Note: the PDK is modified. The flow below ran on IHP SG13G2 with a modified .lib file, in which the cells' delays, pin capacitances and power were randomly rescaled. The results are therefore not those of the original IHP SG13G2. The other PDK files (.lef, .gds, wire RC) are unchanged.

$ cat src/rtl/ctrl_pkg.sv
// rtl/ctrl_pkg.sv - shared sequencer states, coefficient-counter commands and bank address helper
package ctrl_pkg;

    typedef enum logic [1:0] {
        IDLE  = 2'd0,
        LOAD  = 2'd1,
        COUNT = 2'd2,
        DONE  = 2'd3
    } state_t;

    // {load, cnt} command pairs understood by the coefficient address counter
    localparam logic [1:0] SLEEP        = 2'b00;
    localparam logic [1:0] LOAD_COUNTER = 2'b10;
    localparam logic [1:0] COUNTING     = 2'b01;

    function automatic int unsigned bank_base(input int unsigned phase, input int unsigned taps);
        return phase * taps;
    endfunction

endpackage

$ cat src/rtl/ctrl_tap_cnt.sv
// rtl/ctrl_tap_cnt.sv - loadable up counter with terminal-count flag
module ctrl_tap_cnt #(
    parameter int unsigned WIDTH = 3,
    parameter int unsigned LAST  = 3
) (
    input  logic             clk_i,
    input  logic             rst_ni,
    input  logic             load_i,
    input  logic [WIDTH-1:0] load_val_i,
    input  logic             inc_i,
    output logic [WIDTH-1:0] cnt_o,
    output logic             tc_o
);

    logic [WIDTH-1:0] cnt_q, cnt_d;

    always_comb begin
        cnt_d = cnt_q;
        if (load_i) begin
            cnt_d = load_val_i;
        end else if (inc_i) begin
            cnt_d = cnt_q + 1'b1;
        end
    end

    always_ff @(posedge clk_i or negedge rst_ni) begin
        if (!rst_ni) begin
            cnt_q <= '0;
        end else begin
            cnt_q <= cnt_d;
        end
    end

    assign cnt_o = cnt_q;
    assign tc_o  = (cnt_q == WIDTH'(LAST));

endmodule

$ cat src/rtl/ctrl_coef_sequencer.sv
// rtl/ctrl_coef_sequencer.sv - per-sample polyphase coefficient sweep sequencer
module ctrl_coef_sequencer
    import ctrl_pkg::*;
#(
    parameter int unsigned DATA_ADDRESS_WIDTH = 12,
    parameter int unsigned NUM_PHASES         = 8,
    parameter int unsigned PHASE_WIDTH        = 3,
    parameter int unsigned TAPS_PER_PHASE     = 4
) (
    input  logic                          clk,
    input  logic                          rst_n,
    input  logic                          start,
    input  logic [PHASE_WIDTH-1:0]        phase,
    input  logic                          abort,
    output logic                          ready,
    output logic                          coef_clr,
    output logic                          coef_load,
    output logic                          coef_cnt,
    output logic [DATA_ADDRESS_WIDTH-1:0] coef_ptr,
    output logic                          mac_first,
    output logic                          mac_last,
    output logic                          done,
    output logic                          err
);

    localparam int unsigned TW = $clog2(TAPS_PER_PHASE + 1);

    if (TAPS_PER_PHASE < 1) begin : g_chk_taps
        $error("TAPS_PER_PHASE must be at least 1");
    end
    if ((2 ** PHASE_WIDTH) < NUM_PHASES) begin : g_chk_phase
        $error("PHASE_WIDTH too narrow for NUM_PHASES");
    end
    if (NUM_PHASES * TAPS_PER_PHASE > (2 ** DATA_ADDRESS_WIDTH)) begin : g_chk_span
        $error("coefficient banks exceed DATA_ADDRESS_WIDTH");
    end

    state_t                        state_q, state_d;
    logic [DATA_ADDRESS_WIDTH-1:0] ptr_q, ptr_d;
    logic                          err_q, err_d;
    logic                          clr_q, clr_d;
    logic [1:0]                    cmd;
    logic                          tap_load, tap_inc, tap_last;
    logic [TW-1:0]                 tap_cnt;
    logic                          phase_ok;

    assign phase_ok = (32'(phase) < NUM_PHASES);

    always_comb begin
        state_d  = state_q;
        ptr_d    = ptr_q;
        err_d    = 1'b0;
        clr_d    = abort;
        cmd      = SLEEP;
        tap_load = 1'b0;
        tap_inc  = 1'b0;
        case (state_q)
            IDLE: begin
                if (start && !abort) begin
                    if (phase_ok) begin
                        ptr_d   = DATA_ADDRESS_WIDTH'(bank_base(32'(phase), TAPS_PER_PHASE));
                        state_d = LOAD;
                    end else begin
                        err_d = 1'b1;
                    end
                end
            end
            LOAD: begin
                cmd      = LOAD_COUNTER;
                tap_load = 1'b1;
                state_d  = COUNT;
            end
            COUNT: begin
                cmd     = COUNTING;
                tap_inc = 1'b1;
                if (tap_last) begin
                    state_d = DONE;
                end
            end
            DONE: begin
                state_d = IDLE;
            end
            default: begin
                state_d = IDLE;
            end
        endcase
        // abort overrides whatever the state wanted next; current-cycle commands stand
        if (abort) begin
            state_d  = IDLE;
            tap_load = 1'b1;
            tap_inc  = 1'b0;
        end
    end

    always_ff @(posedge clk or negedge rst_n) begin
        if (!rst_n) begin
            state_q <= IDLE;
            ptr_q   <= '0;
            err_q   <= 1'b0;
            clr_q   <= 1'b0;
        end else begin
            state_q <= state_d;
            ptr_q   <= ptr_d;
            err_q   <= err_d;
            clr_q   <= clr_d;
        end
    end

    ctrl_tap_cnt #(
        .WIDTH (TW),
        .LAST  (TAPS_PER_PHASE - 1)
    ) u_tap_cnt (
        .clk_i      (clk),
        .rst_ni     (rst_n),
        .load_i     (tap_load),
        .load_val_i ('0),
        .inc_i      (tap_inc),
        .cnt_o      (tap_cnt),
        .tc_o       (tap_last)
    );

    assign ready                = (state_q == IDLE);
    assign {coef_load, coef_cnt} = cmd;
    assign coef_ptr             = ptr_q;
    assign coef_clr             = clr_q;
    assign err                  = err_q;
    assign done                 = (state_q == DONE);
    assign mac_first            = (state_q == COUNT) && (tap_cnt == '0);
    assign mac_last             = (state_q == COUNT) && tap_last;

endmodule

$ cat config.mk
export PLATFORM = ihp-sg13g2
export DESIGN_NAME = ctrl_coef_sequencer
export DESIGN_NICKNAME = d
export VERILOG_FILES = /design/src/rtl/ctrl_pkg.sv /design/src/rtl/ctrl_tap_cnt.sv /design/src/rtl/ctrl_coef_sequencer.sv
export SDC_FILE = /design/constraint.sdc
export NUM_CORES = 1
export LEC_CHECK = 0
export BUFFER_PORTS_ARGS = -buffer_cell sg13g2_buf_2
export CAP_MARGIN = 20
export CORE_AREA = 22 22 85 88
export DETAILED_ROUTE_END_ITERATION = 7
export DIE_AREA = 0 0 107 110
export LIB_FILES = /design/modified/sg13g2_stdcell_typ_1p20V_25C.lib
export SETUP_SLACK_MARGIN = 0.5
export SYNTH_ARGS = -nofsm -noshare
export SYNTH_HDL_FRONTEND = slang
export SYNTH_HIERARCHICAL = 1
export SYNTH_SLANG_ARGS = --single-unit
$ cat constraint.sdc
create_clock -name clk -period 2.5 [get_ports clk]
set_clock_uncertainty 0.2 [all_clocks]
set_input_delay 0.25 -clock clk [delete_from_list [all_inputs] [get_ports clk]]
set_output_delay 0.25 -clock clk [all_outputs]
set_load 0.02 [all_outputs]
$ cat ihp-sg13g2_excerpts/config.mk
# Excerpt of ihp-sg13g2/config.mk
# A value set with ?= is a default, which the design's own settings replace.
export DONT_USE_CELLS += \
sg13g2_lgcp_1 \
sg13g2_sighold \
sg13g2_slgcp_1 \
sg13g2_dfrbp_2
export MIN_ROUTING_LAYER    ?= Metal2
export MAX_ROUTING_LAYER    ?= Metal5
$ cat ihp-sg13g2_excerpts/tech.lef
# Excerpt of ihp-sg13g2/lef/sg13g2_tech.lef
LAYER Metal2
  TYPE ROUTING ;
  DIRECTION VERTICAL ;
  PITCH 0.48 ;
  WIDTH 0.20 ;
END Metal2
LAYER Metal3
  TYPE ROUTING ;
  DIRECTION HORIZONTAL ;
  PITCH 0.42 ;
  WIDTH 0.20 ;
END Metal3
LAYER Metal4
  TYPE ROUTING ;
  DIRECTION VERTICAL ;
  PITCH 0.48 ;
  WIDTH 0.20 ;
END Metal4
LAYER Metal5
  TYPE ROUTING ;
  DIRECTION HORIZONTAL ;
  PITCH 0.42 ;
  WIDTH 0.20 ;
END Metal5
# Excerpt of ihp-sg13g2/lef/sg13g2_stdcell.lef
SITE CoreSite
  CLASS CORE ;
  SIZE 0.48 BY 3.78 ;
END CoreSite
$ cat ihp-sg13g2_excerpts/setRC.tcl
# Excerpt of ihp-sg13g2/setRC.tcl
# Resistance in kohm and capacitance in pF, per um of wire. Final timing uses extracted values instead.
set_layer_rc -layer Metal2 -resistance 2.53519E-03 -capacitance 1.69121E-04
set_layer_rc -layer Metal3 -resistance 1.54329E-03 -capacitance 1.82832E-04
set_layer_rc -layer Metal4 -resistance 6.31424E-04 -capacitance 1.66454E-04
set_layer_rc -layer Metal5 -resistance 6.84051E-04 -capacitance 8.57431E-05
set_wire_rc -signal -resistance 2.07259E-03 -capacitance 1.73072E-04
set_wire_rc -clock -resistance 2.48603E-03 -capacitance 1.44812E-04
$ cat ihp-sg13g2_excerpts/modified/cells.lib
/* modified .lib (not the original values) */
/* An excerpt, not the whole library; the values are the modified ones that the flow read. Cells:
   for some kinds of gate, the type with the most instances after synthesis of run 1. It also covers
   part of the worst setup path after synthesis of run 1. Some of that path's arcs have their delay
   table, with only the index points near the path's slews and loads. Where several tables fit an
   arc's edges, the slowest sets its delay; tables that set no delay on this path are left out.
   Further tables are examples, with their first few index points only. Everything else is left out.
   */
/* /design/modified/sg13g2_stdcell_typ_1p20V_25C.lib (modified) */
library (sg13g2_stdcell_typ_1p20V_25C) {
  delay_model : table_lookup;
  capacitive_load_unit (1,pf);
  leakage_power_unit : "1pW";
  time_unit : "1ns";
  voltage_unit : "1V";
  nom_voltage : 1.2;
  power_lut_template (POWER_7x7ds1) {
    variable_1 : input_transition_time;
    variable_2 : total_output_net_capacitance;
  }
  lu_table_template (TIMING_DELAY_7x7ds1) {
    variable_1 : input_net_transition;
    variable_2 : total_output_net_capacitance;
  }
  power_lut_template (passive_POWER_7x1ds1) {
    variable_1 : input_transition_time;
  }
  cell (sg13g2_a21oi_1) {
    area : 9.072;
    cell_leakage_power : 116.767;
    pin (Y) {
      direction : "output";
      function : "!((A1*A2)+B1)";
      timing () {
        related_pin : "A1";
        timing_sense : negative_unate;
        timing_type : combinational;
        cell_rise (TIMING_DELAY_7x7ds1) {
          index_1 ("0.0186, 0.0966");
          index_2 ("0.001, 0.0234, 0.039");
          values ( \
            "0.0741181, 0.282351, 0.424603", \
            "0.114784, 0.333636, 0.476558" \
          );
        }
      }
    }
    pin (A1) {
      direction : "input";
      capacitance : 0.00310434;
    }
    pin (A2) {
      direction : "input";
      capacitance : 0.00314097;
    }
    pin (B1) {
      direction : "input";
      capacitance : 0.00296464;
    }
  }
  cell (sg13g2_and2_1) {
    area : 9.072;
    cell_leakage_power : 138.986;
    pin (X) {
      direction : "output";
      function : "(A*B)";
      timing () {
        related_pin : "A";
        timing_sense : positive_unate;
        timing_type : combinational;
        cell_rise (TIMING_DELAY_7x7ds1) {
          index_1 ("0.0186, 0.0966, 0.174");
          index_2 ("0.001, 0.0234");
          values ( \
            "0.117347, 0.239095", \
            "0.174322, 0.297794", \
            "0.211711, 0.336645" \
          );
        }
      }
    }
    pin (A) {
      direction : "input";
      capacitance : 0.00244086;
    }
    pin (B) {
      direction : "input";
      capacitance : 0.00243468;
    }
  }
  cell (sg13g2_buf_1) {
    area : 7.2576;
    cell_leakage_power : 166.579;
    pin (X) {
      direction : "output";
      function : "A";
      timing () {
        related_pin : "A";
        timing_sense : positive_unate;
        timing_type : combinational;
        cell_rise (TIMING_DELAY_7x7ds1) {
          index_1 ("0.0186, 0.0966");
          index_2 ("0.001, 0.0234, 0.039");
          values ( \
            "0.0497009, 0.115315, 0.158891", \
            "0.0829743, 0.149228, 0.192875" \
          );
        }
      }
      internal_power () {
        related_pin : "A";
        rise_power (POWER_7x7ds1) {
          index_1 ("0.0186, 0.0966, 0.174");
          index_2 ("0.001, 0.0234");
          values ( \
            "0.00342865, 0.00367465", \
            "0.00326583, 0.00346747", \
            "0.00328862, 0.00343654" \
          );
        }
      }
    }
    pin (A) {
      direction : "input";
      capacitance : 0.00158437;
    }
  }
  cell (sg13g2_dfrbpq_1) {
    area : 48.9888;
    cell_leakage_power : 658.566;
    pin (Q) {
      direction : "output";
      function : "IQ";
      timing () {
        related_pin : "CLK";
        timing_sense : non_unate;
        timing_type : rising_edge;
        cell_rise (TIMING_DELAY_7x7ds1) {
          index_1 ("0.0186, 0.0966");
          index_2 ("0.001, 0.0234, 0.039");
          values ( \
            "0.250099, 0.35449, 0.423795", \
            "0.310213, 0.415523, 0.485014" \
          );
        }
      }
    }
    pin (CLK) {
      direction : "input";
      capacitance : 0.00246502;
      internal_power () {
        rise_power (passive_POWER_7x1ds1) {
          index_1 ("0.0186, 0.0966");
          values ( \
            "0.0109363, 0.0105539" \
          );
        }
      }
    }
    pin (D) {
      direction : "input";
      capacitance : 0.00126346;
    }
    pin (RESET_B) {
      direction : "input";
      capacitance : 0.00452713;
    }
    ff (IQ,IQN) {
      clear : "RESET_B'";
      clocked_on : "CLK";
      next_state : "D";
    }
  }
  cell (sg13g2_inv_2) {
    area : 7.2576;
    cell_leakage_power : 142.33;
    pin (Y) {
      direction : "output";
      function : "!(A)";
      timing () {
        related_pin : "A";
        timing_sense : negative_unate;
        timing_type : combinational;
        cell_rise (TIMING_DELAY_7x7ds1) {
          index_1 ("0.0186, 0.0966, 0.174");
          index_2 ("0.001, 0.0468, 0.078");
          values ( \
            "0.0291473, 0.137412, 0.207905", \
            "0.0548715, 0.206547, 0.279866", \
            "0.0673622, 0.260971, 0.343089" \
          );
        }
      }
    }
    pin (A) {
      direction : "input";
      capacitance : 0.00590188;
    }
  }
  cell (sg13g2_mux2_1) {
    area : 18.144;
    cell_leakage_power : 347.338;
    pin (X) {
      direction : "output";
      function : "(!S*A0)+(S*A1)";
      timing () {
        related_pin : "A0";
        timing_sense : positive_unate;
        timing_type : combinational;
        cell_rise (TIMING_DELAY_7x7ds1) {
          index_1 ("0.0186, 0.0966, 0.174");
          index_2 ("0.001, 0.0234, 0.039");
          values ( \
            "0.0785401, 0.148746, 0.192875", \
            "0.113845, 0.184382, 0.228606", \
            "0.13787, 0.209294, 0.253661" \
          );
        }
      }
      internal_power () {
        related_pin : "S";
        rise_power (POWER_7x7ds1) {
          index_1 ("0.0186, 0.0966");
          index_2 ("0.001, 0.0234");
          values ( \
            "0.00653527, 0.00680931", \
            "0.00646951, 0.00672965" \
          );
        }
      }
    }
    pin (A0) {
      direction : "input";
      capacitance : 0.00261372;
    }
    pin (A1) {
      direction : "input";
      capacitance : 0.00271153;
    }
    pin (S) {
      direction : "input";
      capacitance : 0.00474729;
    }
  }
  cell (sg13g2_nand2_1) {
    area : 7.2576;
    cell_leakage_power : 128.368;
    pin (Y) {
      direction : "output";
      function : "!(A*B)";
    }
    pin (A) {
      direction : "input";
      capacitance : 0.00207787;
    }
    pin (B) {
      direction : "input";
      capacitance : 0.00214425;
    }
  }
  cell (sg13g2_nand2b_1) {
    area : 9.072;
    pin (Y) {
      direction : "output";
      function : "!(!A_N*B)";
      timing () {
        related_pin : "B";
        timing_sense : negative_unate;
        timing_type : combinational;
        cell_fall (TIMING_DELAY_7x7ds1) {
          index_1 ("0.0966, 0.174, 0.3294");
          index_2 ("0.001, 0.0234");
          values ( \
            "0.0556639, 0.152849", \
            "0.0686376, 0.180936", \
            "0.0855468, 0.227291" \
          );
        }
      }
    }
    pin (A_N) {
      direction : "input";
      capacitance : 0.00161437;
    }
    pin (B) {
      direction : "input";
      capacitance : 0.00217827;
    }
  }
  cell (sg13g2_nor2_1) {
    area : 7.2576;
    cell_leakage_power : 124.385;
    pin (Y) {
      direction : "output";
      function : "!(A+B)";
      timing () {
        related_pin : "B";
        timing_sense : negative_unate;
        timing_type : combinational;
        cell_rise (TIMING_DELAY_7x7ds1) {
          index_1 ("0.0186, 0.0966");
          index_2 ("0.001, 0.0234, 0.039");
          values ( \
            "0.0396969, 0.18803, 0.288934", \
            "0.0653165, 0.227571, 0.328587" \
          );
        }
      }
    }
    pin (A) {
      direction : "input";
      capacitance : 0.00209807;
    }
    pin (B) {
      direction : "input";
      capacitance : 0.00201415;
    }
  }
  cell (sg13g2_o21ai_1) {
    area : 9.072;
    cell_leakage_power : 172.23;
    pin (Y) {
      direction : "output";
      function : "!((A1+A2)*B1)";
      timing () {
        related_pin : "A2";
        timing_sense : negative_unate;
        timing_type : combinational;
        cell_rise (TIMING_DELAY_7x7ds1) {
          index_1 ("0.0186, 0.0966");
          index_2 ("0.001, 0.0234");
          values ( \
            "0.0719351, 0.266128", \
            "0.108114, 0.30995" \
          );
        }
      }
    }
    pin (A1) {
      direction : "input";
      capacitance : 0.00289953;
    }
    pin (A2) {
      direction : "input";
      capacitance : 0.00287292;
    }
    pin (B1) {
      direction : "input";
      capacitance : 0.00276028;
    }
  }
  cell (sg13g2_tielo) {
    area : 7.2576;
    cell_leakage_power : 75.2024;
    pin (L_LO) {
      direction : "output";
      function : "0";
    }
  }
  cell (sg13g2_xor2_1) {
    area : 14.5152;
    cell_leakage_power : 282.77;
    pin (X) {
      direction : "output";
      function : "(A^B)";
      timing () {
        related_pin : "B";
        timing_sense : positive_unate;
        timing_type : combinational;
        when : "!A";
        cell_fall (TIMING_DELAY_7x7ds1) {
          index_1 ("0.0186, 0.0966, 0.174");
          index_2 ("0.001, 0.0234");
          values ( \
            "0.123066, 0.215652", \
            "0.170511, 0.265292", \
            "0.202818, 0.299984" \
          );
        }
      }
    }
    pin (A) {
      direction : "input";
      capacitance : 0.00436641;
    }
    pin (B) {
      direction : "input";
      capacitance : 0.00390306;
    }
  }
}
Results with the modified .lib:
# Word level (Yosys, flattened, before mapping)
# Cells that the tools add are included.
word_totals:
  ram_bits: 0
  mem_bits_ro: 0
  reg_bits: 9
  n_memories: 0
  output_inout_bits: 20
  inputBits: 7
  word_cells: 31
  latch_bits: 0
op_classes:
  bitwise_logic: 0
  eq_ne: 6
  mux: 11
  n_mul: 0
  addsub: 1
  magnitude_cmp: 0
  div_mod_pow: 0
  shifts: 0
  reduce_logical: 9
op_table:
  columns: ["operator", "count"]
  rows:
  - ["$pmux W2 S4", 1]
  - ["$mux W2", 3]
  - ["$mux W3", 2]
  - ["$eq A2 B2 Y1 const B", 2]
  - ["$mux W1", 4]
  - ["$pmux W2 S2", 1]
  - ["$reduce_and A2 Y1", 2]
  - ["$add A3 B1 Y3 const B", 1]
  - ["$eq A3 B2 Y1 const B", 1]
  - ["$logic_and A1 B1 Y1", 3]
  - ["$logic_not A3 Y1", 1]
  - ["$ne A3 B2 Y1 const B", 1]
  - ["$ne A3 B3 Y1 const B", 1]
  - ["$eq A2 B1 Y1 const B", 1]
  - ["$logic_not A2 Y1", 1]
  - ["$reduce_bool A2 Y1", 1]
  - ["$logic_not A1 Y1", 1]

# Logic depth before layout (Yosys ltp)
# Gate-level depths: netlist of run 1.
depth:
  word_depth: 5
  depth_mapped: 5
  mapped_depth_nobuf: 5

# Cells and area by module
# Netlist of run 1, hierarchy kept.
modules_own_cells:
  columns: ["module", "cells_per_inst", "seq_area_each_um2", "instances", "area_each_um2"]
  rows:
  - ["ctrl_coef_sequencer", 35, 293.9, 1, 571.5]
  - ["ctrl_tap_cnt", 16, 147.0, 1, 270.3]

# Least setup slack after synthesis of run 1
# No wires, ideal clock.
synth_timing:
  path_type: "register to register"
  start: "register state_q[1]"
  end: "register u_tap_cnt.cnt_q[2], in the netlist u_tap_cnt/cnt_o[2]"
  setup_slack_ns: 1.214
  required_time_ns: 2.089
  setup_time_ns: 0.211
  stages_incl_launch_ff: 6
  path_buffers: 0
  period_less_slack_ns: 1.286
  t_arrival_ns: 0.874
  cell_sequence: "dfrbpq_1 -> nand2b_1 -> nor2_1 -> nand3_1 -> xor2_1 -> o21ai_1"
synth_via:
  elab_chain_len: 4
  elab_cells_between_ends: 8
  classes_between: "eq/ne (2); mux (5); reduce/logical (1)"
synth_rtl:
  columns: ["item", "line_no", "source"]
  rows:
  - ["start: declaration", "ctrl_coef_sequencer.sv:38", "state_t state_q, state_d;"]
  - ["start signal: assignment", "ctrl_coef_sequencer.sv:102", "state_q <= state_d;"]
  - ["$eq A2 B2 Y1", "ctrl_coef_sequencer.sv:57", "case (state_q)"]
  - ["$mux W1", "ctrl_coef_sequencer.sv:57", null]
  - ["$mux W1", "ctrl_coef_sequencer.sv:88", "if (abort) begin"]
  - ["net tap_inc", "ctrl_coef_sequencer.sv:43", "logic tap_load, tap_inc, tap_last;"]
  - ["$reduce_bool A2 Y1 (no line)", null, null]
  - ["end signal: assignment", "ctrl_tap_cnt.sv:30", "cnt_q <= cnt_d;"]
  - ["end: declaration", "ctrl_tap_cnt.sv:15", "logic [WIDTH-1:0] cnt_q, cnt_d;"]
# The timed path passes the listed nets, and every way through them passes these cells.
# A chain may end at the register's enable or synchronous reset.

# Worst setup path in the final report of run 1
# Same ends and word-level chain as after synthesis.

# The excerpt's cells in the synthesized netlist of run 1
synth_cell_usage:
  columns: ["lib_cell", "count", "area_um2"]
  rows:
  - ["buf_1", 10, 72.6]
  - ["dfrbpq_1", 9, 440.9]
  - ["nand2_1", 5, 36.3]
  - ["mux2_1", 4, 72.6]
  - ["and2_1", 3, 27.2]
  - ["nand2b_1", 3, 27.2]
  - ["o21ai_1", 3, 27.2]
  - ["nor2_1", 3, 21.8]
  - ["xor2_1", 2, 29.0]
  - ["a21oi_1", 1, 9.1]
  - ["inv_2", 1, 7.3]
  - ["tielo", 1, 7.3]
  - ["types not in the excerpt (6)", 6, 63.5]
  - ["all cells", 51, 841.9]

# Cell delays on the worst setup path before layout of run 1
# No wires, ideal clock.
synth_launch:
  path_type: "register to register"
  launch_clk_at_ns: 0.0000
synth_path_arcs:
  columns: ["lib_cell", "pins", "edge_in_out", "in_slew_ns", "fanout", "load_pF", "cell_delay_ns", "t_out_ns"]
  rows:
  - ["dfrbpq_1", "CLK -> Q", "rise -> rise", 0.0000, 6, 0.0148, 0.3001, 0.3001]
  - ["nand2b_1", "B -> Y", "rise -> fall", 0.1124, 4, 0.0128, 0.1111, 0.4112]
  - ["nor2_1", "B -> Y", "fall -> rise", 0.0853, 3, 0.0083, 0.1142, 0.5253]
  - ["nand3_1", "C -> Y", "rise -> fall", 0.1082, 1, 0.0038, 0.0942, 0.6195]
  - ["xor2_1", "B -> X", "fall -> fall", 0.0635, 1, 0.0027, 0.1575, 0.7770]
  - ["o21ai_1", "A2 -> Y", "fall -> rise", 0.0688, 1, 0.0012, 0.0975, 0.8745]
synth_path_end:
  t_arrival_ns: 0.8745
  required_time_ns: 2.0886
  setup_slack_ns: 1.2141

Results with the modified .lib:
==> flow_summary.yaml, run 1 <==
power_and_ir_drop:
  clkPwrFrac_pct: 16.0
  p_sw_share_pct: 21.3
  p_per_area_mw_per_mm2: 306
  leakage_uw: 0.245
  share_seq_of_total_power_pct: 68.9
  finalPower_uw: 322
  internal_power_uw: 253
  peakVddDrop_uv: 730
  combinationalPowerShare_pct: 15.1
  switchingPower_uw: 68.5
sta:
  slew_headroom_pct: 92.5
  setup_viol_count_final: 0
  maxSlewViolCount: 0
  period_needed_ns: 1.47
  worst_slew_pin_slew_ns: 0.189
  grt_setup_unrepaired: "false"
  finalHoldViolCount: 0
  setup_tns_ns: 0
  max_freq_mhz: 682
  fin_crit_sh_pct: 58.7
  drv_fanout: 0
die:
  ios: 27
  die_w_um: 107
  coreArea_mm2: 0.00404
  rows: 17
  tap_cells: 0
  start_util_pct: 20.8
  dieArea_mm2: 0.0118
  die_h_um: 110
cells_and_area:
  final_layout_size_suffix_gt1_share_pct: 29.7
  layout_common_cells: "19 x buf_2, 13 x tielo, 9 x dfrbpq_1"
  area_delta_synth_final_pct: 24.8
  n_fill_cell: 299
  layout_commonest_cell: "buf_2"
  fin_area_mm2: 0.00105
  nets: 82
  diodes: 0
  fin_util_pct: 26.0
clock_network:
  clock_latency_ns: 0.15
  cts.repair.resized: 0
  cts_post_setup_buffers_inserted: 0
  root_buffer: "buf_2"
  clk_pin_slew_ns: 0.05
  cts.sinks: 9
  cts.path.max_buffers: 2
  cts_buffers: 3
  cts_hold_buf: 0
  cts_tree: "done"
  cts_htree_levels: 1
worst_setup_path:
  critPathMaxFanout: 6
  r2r_end: "u_tap_cnt/cnt_o[2]$_DFFE_PN0P_"
  max_stage_delay_ns: 0.36
  worstReg2RegStart: "state_q[1]$_DFFE_PN0P_"
  r2r_slack_ns: 1.03
  end_kind: "flop"
  crit_arrival_ns: 1.21
  worstPathCellList: "nand2b_1, nor2_1, nand3_1, xor2_1, o21ai_1"
  critical_path_class: "reg -> reg"
  critPathRequiredTime_ns: 2.25
  cp-start-kind: "flop"
  cpMaxStageDelayCell: "dfrbpq_1"
  ff2ff_path_depth: 5
synth:
  netlist_instances: 51
  synth_area_um2: 842
  avgSynthCellArea_um2: 16.5
  yosysSeqAreaShare_pct: 52.4
  synth_seq_cells: 9
  yosysUniqueCellTypes: 18
  ys_warn_count: 4
hold_path:
  min_path_type: "in -> reg"
  hold_end: "coef_clr$_DFF_PN0_"
  min_path_cells: 1
  hold_path_startpoint: "abort"
drt:
  routed_wl_mm: 1.78
  antenna_left: 0
  vias: 343
  drcViolationCount: 0
  routed_via_density: 4.64
  firstDrtPassIters: 3
  drt_iter0_drc: 13
  wl_per_cell_um: 24.0
run:
  maxCapViolCount: 0
global_routing:
  grt_use_total_pct: 2.17
  grt_pass1_wl_mm: 2.56
  grt_max_degree: 8
  grt_overflow: 0
  antenna_found_initial: 0
  grt_pass1_vias: 368
placement:
  numPortBuffers: 16
  finalWeightedCongestion: 0.531
  postPlaceCellArea_mm2: 0.00101
  hpwl_mm: 1.53
status:
  outcome: "completed"
[cells in the mapped netlist]
cell type	instances	area, um^2
and2_1	3	27.2
xnor2_1	1	14.5
inv_1	1	5.44
mux2_1	4	72.6
tielo	1	7.26
xor2_1	2	29.0
nor2_2	1	10.9
buf_1	10	72.6
dfrbpq_1	9	441
inv_2	1	7.26
nand3_1	1	9.07
nand2_1	5	36.3
a21oi_1	1	9.07
nor2_1	3	21.8
nand3b_1	1	12.7
nand2b_1	3	27.2
o21ai_1	3	27.2
nor4_1	1	10.9
[registers in the layout, indices dropped and copies added, names as in the netlist]
name	cells
coef_ptr	3
u_tap_cnt/cnt_o	3
state_q	2
coef_clr	1
[cell type report]
| cell class | instances | area (um^2) | area share, % |
|---|---|---|---|
| flip-flops and latches | 9 | 441 | 42.0 |
| multi-input cells | 29 | 308 | 29.4 |
| repair buffers | 17 | 152 | 14.5 |
| tie cells | 13 | 94.3 | 8.98 |
| clock buffers | 4 | 41.7 | 3.97 |
| inverters | 2 | 12.7 | 1.21 |
[cells by family after synthesis]
family	synth area share [%]
AO/OA/AOI/OAI	4.31
XOR/XNOR	5.17
buffers and inverters	10.1
flip-flops	52.4
multiplexers	8.62
other	0.862
AND/OR/NAND/NOR	18.5
[worst max-delay path by stage]
stage | startpoint | to | slack (ns)
global placement | state_q[1]$_DFFE_PN0P_ | u_tap_cnt/cnt_o[2]$_DFFE_PN0P_ | 1.10
CTS | state_q[1]$_DFFE_PN0P_ | u_tap_cnt/cnt_o[2]$_DFFE_PN0P_ | 1.01
finish | state_q[1]$_DFFE_PN0P_ | u_tap_cnt/cnt_o[2]$_DFFE_PN0P_ | 1.03
global route | state_q[1]$_DFFE_PN0P_ | mac_last | 0.91
detailed placement | state_q[1]$_DFFE_PN0P_ | u_tap_cnt/cnt_o[2]$_DFFE_PN0P_ | 1.04
floorplan | state_q[1]$_DFFE_PN0P_ | u_tap_cnt/cnt_o[2]$_DFFE_PN0P_ | 1.21
[worst max-delay path, delay by kind of cell (launching register included)]
family | cells | cell delay (ns)
flops | 1 | 0.36
simple gates | 3 | 0.41
compound gates | 1 | 0.11
xor+xnor | 1 | 0.17
[through the flow]
step / hold WS, ns / setup WS (ns) / std cells
3_5_place_dp: 0.198 / 1.04 / 70
3_3_place_gp: 0.198 / 1.10 / 70
6_report: 0.0241 / 1.03 / 74
2_1_floorplan: 0.102 / 1.21 / 63
4_1_cts: 0.0251 / 1.01 / 74
5_1_grt: 0.0165 / 0.911 / 74
[power by group through the flow]
stage               logic, uW  registers (uW)  clock network (uW)
floorplan                26.7             230                   0
global placement         47.7             224                   0
detailed placement       48.8             225                   0
CTS                      49.1             222                52.3
global route             54.2             223                57.1
finish                   48.6             222                51.4
[routing by layer]
metal / share of wire [%] / wire (um) / GRT usage, % / vias to the layer above
Metal3: 52 / 917 / 3.60 / 2
Metal1: - / - / - / 193
Metal4: 0.17 / 3 / 0 / 0
Metal2: 48 / 854 / 5.23 / 148
Metal5: 0 / 0 / 0 / -
No activity file was read; power rests on OpenSTA's default activity.
==> inputs of run 2 (changes only) <==
- clock period: 2.5 -> 1.46 ns (I/O delays scaled with it)
Results with the modified .lib:
==> run 2 against run 1 <==
Compared with the run above:
- maximum frequency grew 13%
- combinational power grew 130%
- non-clock buffer count up 18
- die area unchanged
- global-route usage rose by 0.081 points
- largest cell class unchanged
==> flow_summary.yaml, run 2 (same netlist as run 1, synthesis figures left out) <==
sta:
  slew_headroom_pct: 93.8
  drv_fanout: 0
  period_needed_ns: 1.30
  maxSlewViolCount: 0
  worst_slew_pin_slew_ns: 0.156
  setup_viol_count_final: 0
  fin_crit_sh_pct: 89.2
  fin_hold_ws_ns: 0.0168
  max_freq_mhz: 768
  setup_tns_ns: 0
  grt_setup_unrepaired: "true"
  finalHoldViolCount: 0
die:
  rows: 17
  die_w_um: 107
  ios: 27
  die_h_um: 110
  tap_cells: 0
  coreArea_mm2: 0.00404
  start_util_pct: 20.8
  dieArea_mm2: 0.0118
cells_and_area:
  layout_commonest_cell: "buf_2"
  n_fill_cell: 265
  multiInputGateArea_um2: 341
  final_cells: 92
  seq_area_um2: 448
  area_delta_synth_final_pct: 55.2
  final_layout_size_suffix_gt1_share_pct: 42.4
  diodes: 0
  fin_area_mm2: 0.00131
  layout_common_cells: "20 x buf_2, 13 x tielo, 12 x buf_1"
  nets: 100
power_and_ir_drop:
  combinationalPowerShare_pct: 19.0
  clkPwrFrac_pct: 15.3
  peakVddDrop_uv: 729
  leakage_uw: 0.237
  p_sw_share_pct: 21.9
  p_per_area_mw_per_mm2: 443
  switchingPower_uw: 127
  internal_power_uw: 451
  share_seq_of_total_power_pct: 65.7
hold_path:
  min_path_type: "in -> reg"
  min_path_cells: 2
drt:
  firstDrtPassIters: 2
  wl_per_cell_um: 21.2
  routed_via_density: 4.35
  drcViolationCount: 0
  vias: 400
  drt_iter0_drc: 37
  antenna_left: 0
  routed_wl_mm: 1.95
worst_setup_path:
  max_stage_delay_ns: 0.31
  cpMaxStageDelayCell: "dfrbpq_2"
  r2r_slack_ns: 0.16
  cp_num_buf_inv: 1
  cp-start-kind: "flop"
  crit_arrival_ns: 1.03
  end_kind: "flop"
  critPathRequiredTime_ns: 1.19
  critical_path_class: "reg -> reg"
  ff2ff_path_depth: 6
  cp_num_cells: 6
  critPathMaxFanout: 3
  worstPathCellList: "nand2b_1, buf_2, nor2_2, nand3_1, xor2_1, o21ai_1"
  worst_path_dominant_cell_family: "flip-flops"
clock_network:
  cts_htree_levels: 1
  clock_latency_ns: 0.15
  clk_pin_slew_ns: 0.06
  cts.path.max_buffers: 2
  cts_tree: "done"
  cts.sinks: 9
  cts_buffers: 3
  root_buffer: "buf_2"
placement:
  place_inst: 71
  postPlaceCellArea_mm2: 0.00104
  hpwl_mm: 1.49
  numPortBuffers: 16
  finalWeightedCongestion: 0.546
global_routing:
  grt_overflow: 0
  grt_pass1_wl_mm: 2.80
  grt_pass1_vias: 413
  grt_use_total_pct: 2.25
  grt_max_degree: 7
  antenna_found_initial: 0
status:
  outcome: "completed"
run:
  maxCapViolCount: 0
run 2: layer usage:
metal   up-vias  wire (um)  GRT usage, %
Metal5        -          0             0
Metal4        0          9             0
Metal3        2       1030          3.92
Metal2      169        906          5.19
Metal1      229          -             -
run 2: cell type report:
class	instances	area share, %
flip-flops and latches	9	34.3
repair buffers	35	28.2
multi-input cells	29	26.1
tie cells	13	7.22
clock buffers	4	3.19
inverters	2	0.972
run 2: power by group through the flow:
stage	logic [uW]	clock network, uW	registers [uW]
6_report	110	88.4	380
2_1_floorplan	46.8	0	397
4_1_cts	98.4	88.0	380
3_3_place_gp	84.9	0	387
3_5_place_dp	84.9	0	388
5_1_grt	120	97.4	382
run 2: stage by stage:
step / power, uW / utilization (%) / worst slack, ns
after floorplan: 444 / - / 0.220
after global placement: 472 / 25.6 / 0.231
after detailed placement: 473 / 25.6 / 0.196
after CTS: 566 / 29.7 / 0.199
after global routing: 600 / 32.3 / 0.0502
final: 578 / 32.3 / 0.158
run 2: worst paths after layout:
| kind | from | end |
|---|---|---|
| min in group asynchronous | rst_n | coef_ptr[2]$_DFFE_PN0P_ |
| max in group asynchronous | rst_n | u_tap_cnt/cnt_o[0]$_DFFE_PN0P_ |
| setup / recovery | state_q[0]$_DFFE_PN0P_ | u_tap_cnt/cnt_o[2]$_DFFE_PN0P_ |
| setup reg to reg | state_q[0]$_DFFE_PN0P_ | u_tap_cnt/cnt_o[2]$_DFFE_PN0P_ |
| hold reg to reg | coef_ptr[4]$_DFFE_PN0P_ | coef_ptr[4]$_DFFE_PN0P_ |
| hold / removal | phase[1] | coef_ptr[3]$_DFFE_PN0P_ |
run 2: what timing repair did:
item | 4_1_cts | 5_1_grt
pin swaps | 5 | 4
gates cloned | 0 | 0
gates resized for setup | 3 | 9
hold buffers | 1 | 1
endpoints found under the hold margin | 2 | 1
endpoints found under the setup margin | 14 | 14
setup buffers | 10 | 5
run 2: worst register-to-register path, stage by stage (launching register included):
cell      delay (ns)
dfrbpq_2        0.31
nand2b_1        0.08
buf_2           0.08
nor2_2          0.05
nand3_1         0.07
xor2_1          0.16
o21ai_1         0.13
==> inputs of run 3 (changes only) <==
- ABC_AREA: unset -> 1
- CORE_AREA: 22 22 85 88 -> 18 18 81 84
- DIE_AREA: 0 0 107 110 -> 0 0 99 102
Results with the modified .lib:
==> run 3 against run 2 <==
Compared with the run above:
- global-route usage rose by 1.0 points
- area after synthesis up 19%
- combinational power up 35%
- flip-flop and latch count unchanged
- wire length grew 20%
==> flow_summary.yaml, run 3 <==
sta:
  finalHoldViolCount: 0
  period_needed_ns: 1.24
  fin_hold_ws_ns: 0.0480
  fin_crit_sh_pct: 84.9
  setup_tns_ns: 0
  maxSlewViolCount: 0
  max_freq_mhz: 807
  drv_fanout: 0
  worst_slew_pin_slew_ns: 0.163
  grt_setup_unrepaired: "true"
  slew_headroom_pct: 93.5
  setup_viol_count_final: 0
power_and_ir_drop:
  finalPower_uw: 628
  p_per_area_mw_per_mm2: 418
  leakage_uw: 0.217
  peakVddDrop_uv: 2490
drt:
  routed_wl_mm: 2.34
  antenna_left: 0
  drcViolationCount: 0
  wl_per_cell_um: 19.8
  firstDrtPassIters: 2
  vias: 555
  drt_iter0_drc: 16
  routed_via_density: 4.70
hold_path:
  min_path_type: "in -> async"
die:
  die_h_um: 102
  start_util_pct: 24.9
  coreArea_mm2: 0.00401
  die_w_um: 99
  tap_cells: 0
  rows: 17
  dieArea_mm2: 0.0101
  ios: 27
global_routing:
  grt_pass1_vias: 578
  antenna_found_initial: 0
  grt_overflow: 0
  grt_max_degree: 7
  grt_use_total_pct: 3.27
  grt_pass1_wl_mm: 3.69
clock_network:
  cts_buffers: 3
  cts_htree_levels: 1
  root_buffer: "buf_2"
  cts.path.max_buffers: 2
  clock_latency_ns: 0.16
  cts_tree: "done"
  cts.sinks: 9
  clk_pin_slew_ns: 0.06
cells_and_area:
  area_delta_synth_final_pct: 50.5
  nets: 126
  layout_commonest_cell: "buf_2"
  fin_area_mm2: 0.00150
  final_layout_size_suffix_gt1_share_pct: 47.5
  layout_common_cells: "17 x buf_2, 15 x nand2_1, 14 x buf_1"
  diodes: 0
synth:
  ys_warn_count: 4
  synthTopCellsByArea: "dfrbpq_1 44%, nand2_1 15%, buf_1 7.3%"
  yosys.area.top_type: "dfrbpq_1"
  netlist_instances: 76
  synth_seq_cells: 9
  synth_area_um2: 998
  synth_top_area_share_pct: 44.2
  ys_top_cells_by_count: "20 x nand2_1, 10 x buf_1, 9 x dfrbpq_1"
  synth-main-ff-cell: "dfrbpq_1"
  yosysSeqAreaShare_pct: 44.2
  yosysUniqueCellTypes: 18
  synth_most_common_cell: "nand2_1"
  avgSynthCellArea_um2: 13.1
worst_setup_path:
  end_kind: "flop"
  critical_path_class: "reg -> reg"
  critPathRequiredTime_ns: 1.23
  cp-start-kind: "flop"
  crit_arrival_ns: 1.01
  critPathMaxFanout: 5
  ff2ff_path_depth: 8
placement:
  hpwl_mm: 1.62
  numPortBuffers: 16
  finalWeightedCongestion: 0.470
  postPlaceCellArea_mm2: 0.00117
run:
  maxCapViolCount: 0
status:
  outcome: "completed"
[run 3: layout make-up]
cell class              instances  area (um^2)
tie cells                      13         94.3
flip-flops and latches          9          450
multi-input cells              47          463
repair buffers                 36          388
clock buffers                   4         41.7
fillers                       270         2510
inverters                       9         65.3
[run 3: worst paths after layout]
kind                                               from                              to  slack (ns)
min in group clk                                  abort         coef_ptr[2]$_DFFE_PN0P_        0.08
worst min register to register  coef_ptr[2]$_DFFE_PN0P_         coef_ptr[2]$_DFFE_PN0P_        0.21
worst max-delay path             state_q[0]$_DFFE_PN0P_  u_tap_cnt/cnt_o[2]$_DFFE_PN0P_        0.22
max in group asynchronous                         rst_n         coef_ptr[3]$_DFFE_PN0P_        0.75
worst max register to register   state_q[0]$_DFFE_PN0P_  u_tap_cnt/cnt_o[2]$_DFFE_PN0P_        0.22
worst min-delay path                              rst_n  u_tap_cnt/cnt_o[0]$_DFFE_PN0P_        0.05
[run 3: layer usage]
metal	wire length [um]	vias up	GRT usage [%]
Metal1	-	296	-
Metal5	0	-	0
Metal4	80	0	0.517
Metal2	1210	245	7.62
Metal3	1050	14	5.24
[run 3: power breakdown]
group	total [uW]	internal, uW	switching, uW
clock	91.7	39.1	52.4
combinational	149	56.8	91.8
sequential	388	376	12.1
total	628	472	156
[run 3: stage by stage]
step           std cells  util [%]  setup slack [ns]
6_report             118      37.5             0.221
3_5_place_dp          95      29.1             0.160
5_1_grt              118      37.5             0.154
2_1_floorplan         88         -             0.196
4_1_cts              115      35.3             0.229
3_3_place_gp          95      29.1             0.181
[run 3: cell families (layout without fill, tap and decap cells)]
logic type             count (synthesis)  after routing  share of synthesized area (%)
and+or+nand+nor                       47             47                           41.8
other                                  1             13                          0.727
buffers and inverters                 19             49                           13.3
DFF                                    9              9                           44.2
[run 3: timing repair]
action | in CTS | in global routing
resized for setup | 10 | 13
hold endpoints to repair | 5 | 0
pin swaps | 3 | 9
hold buffers | 4 | 0
setup buffers | 12 | 3
endpoints found under the setup margin | 14 | 15
[run 3: worst max-delay path: stages, from the launching register on]
cell      delay, ns
dfrbpq_2       0.32
inv_2          0.06
nor2_2         0.04
or2_2          0.20
nor2_2         0.09
nand2_2        0.05
nand2_2        0.03
inv_2          0.04
nand2_2        0.02
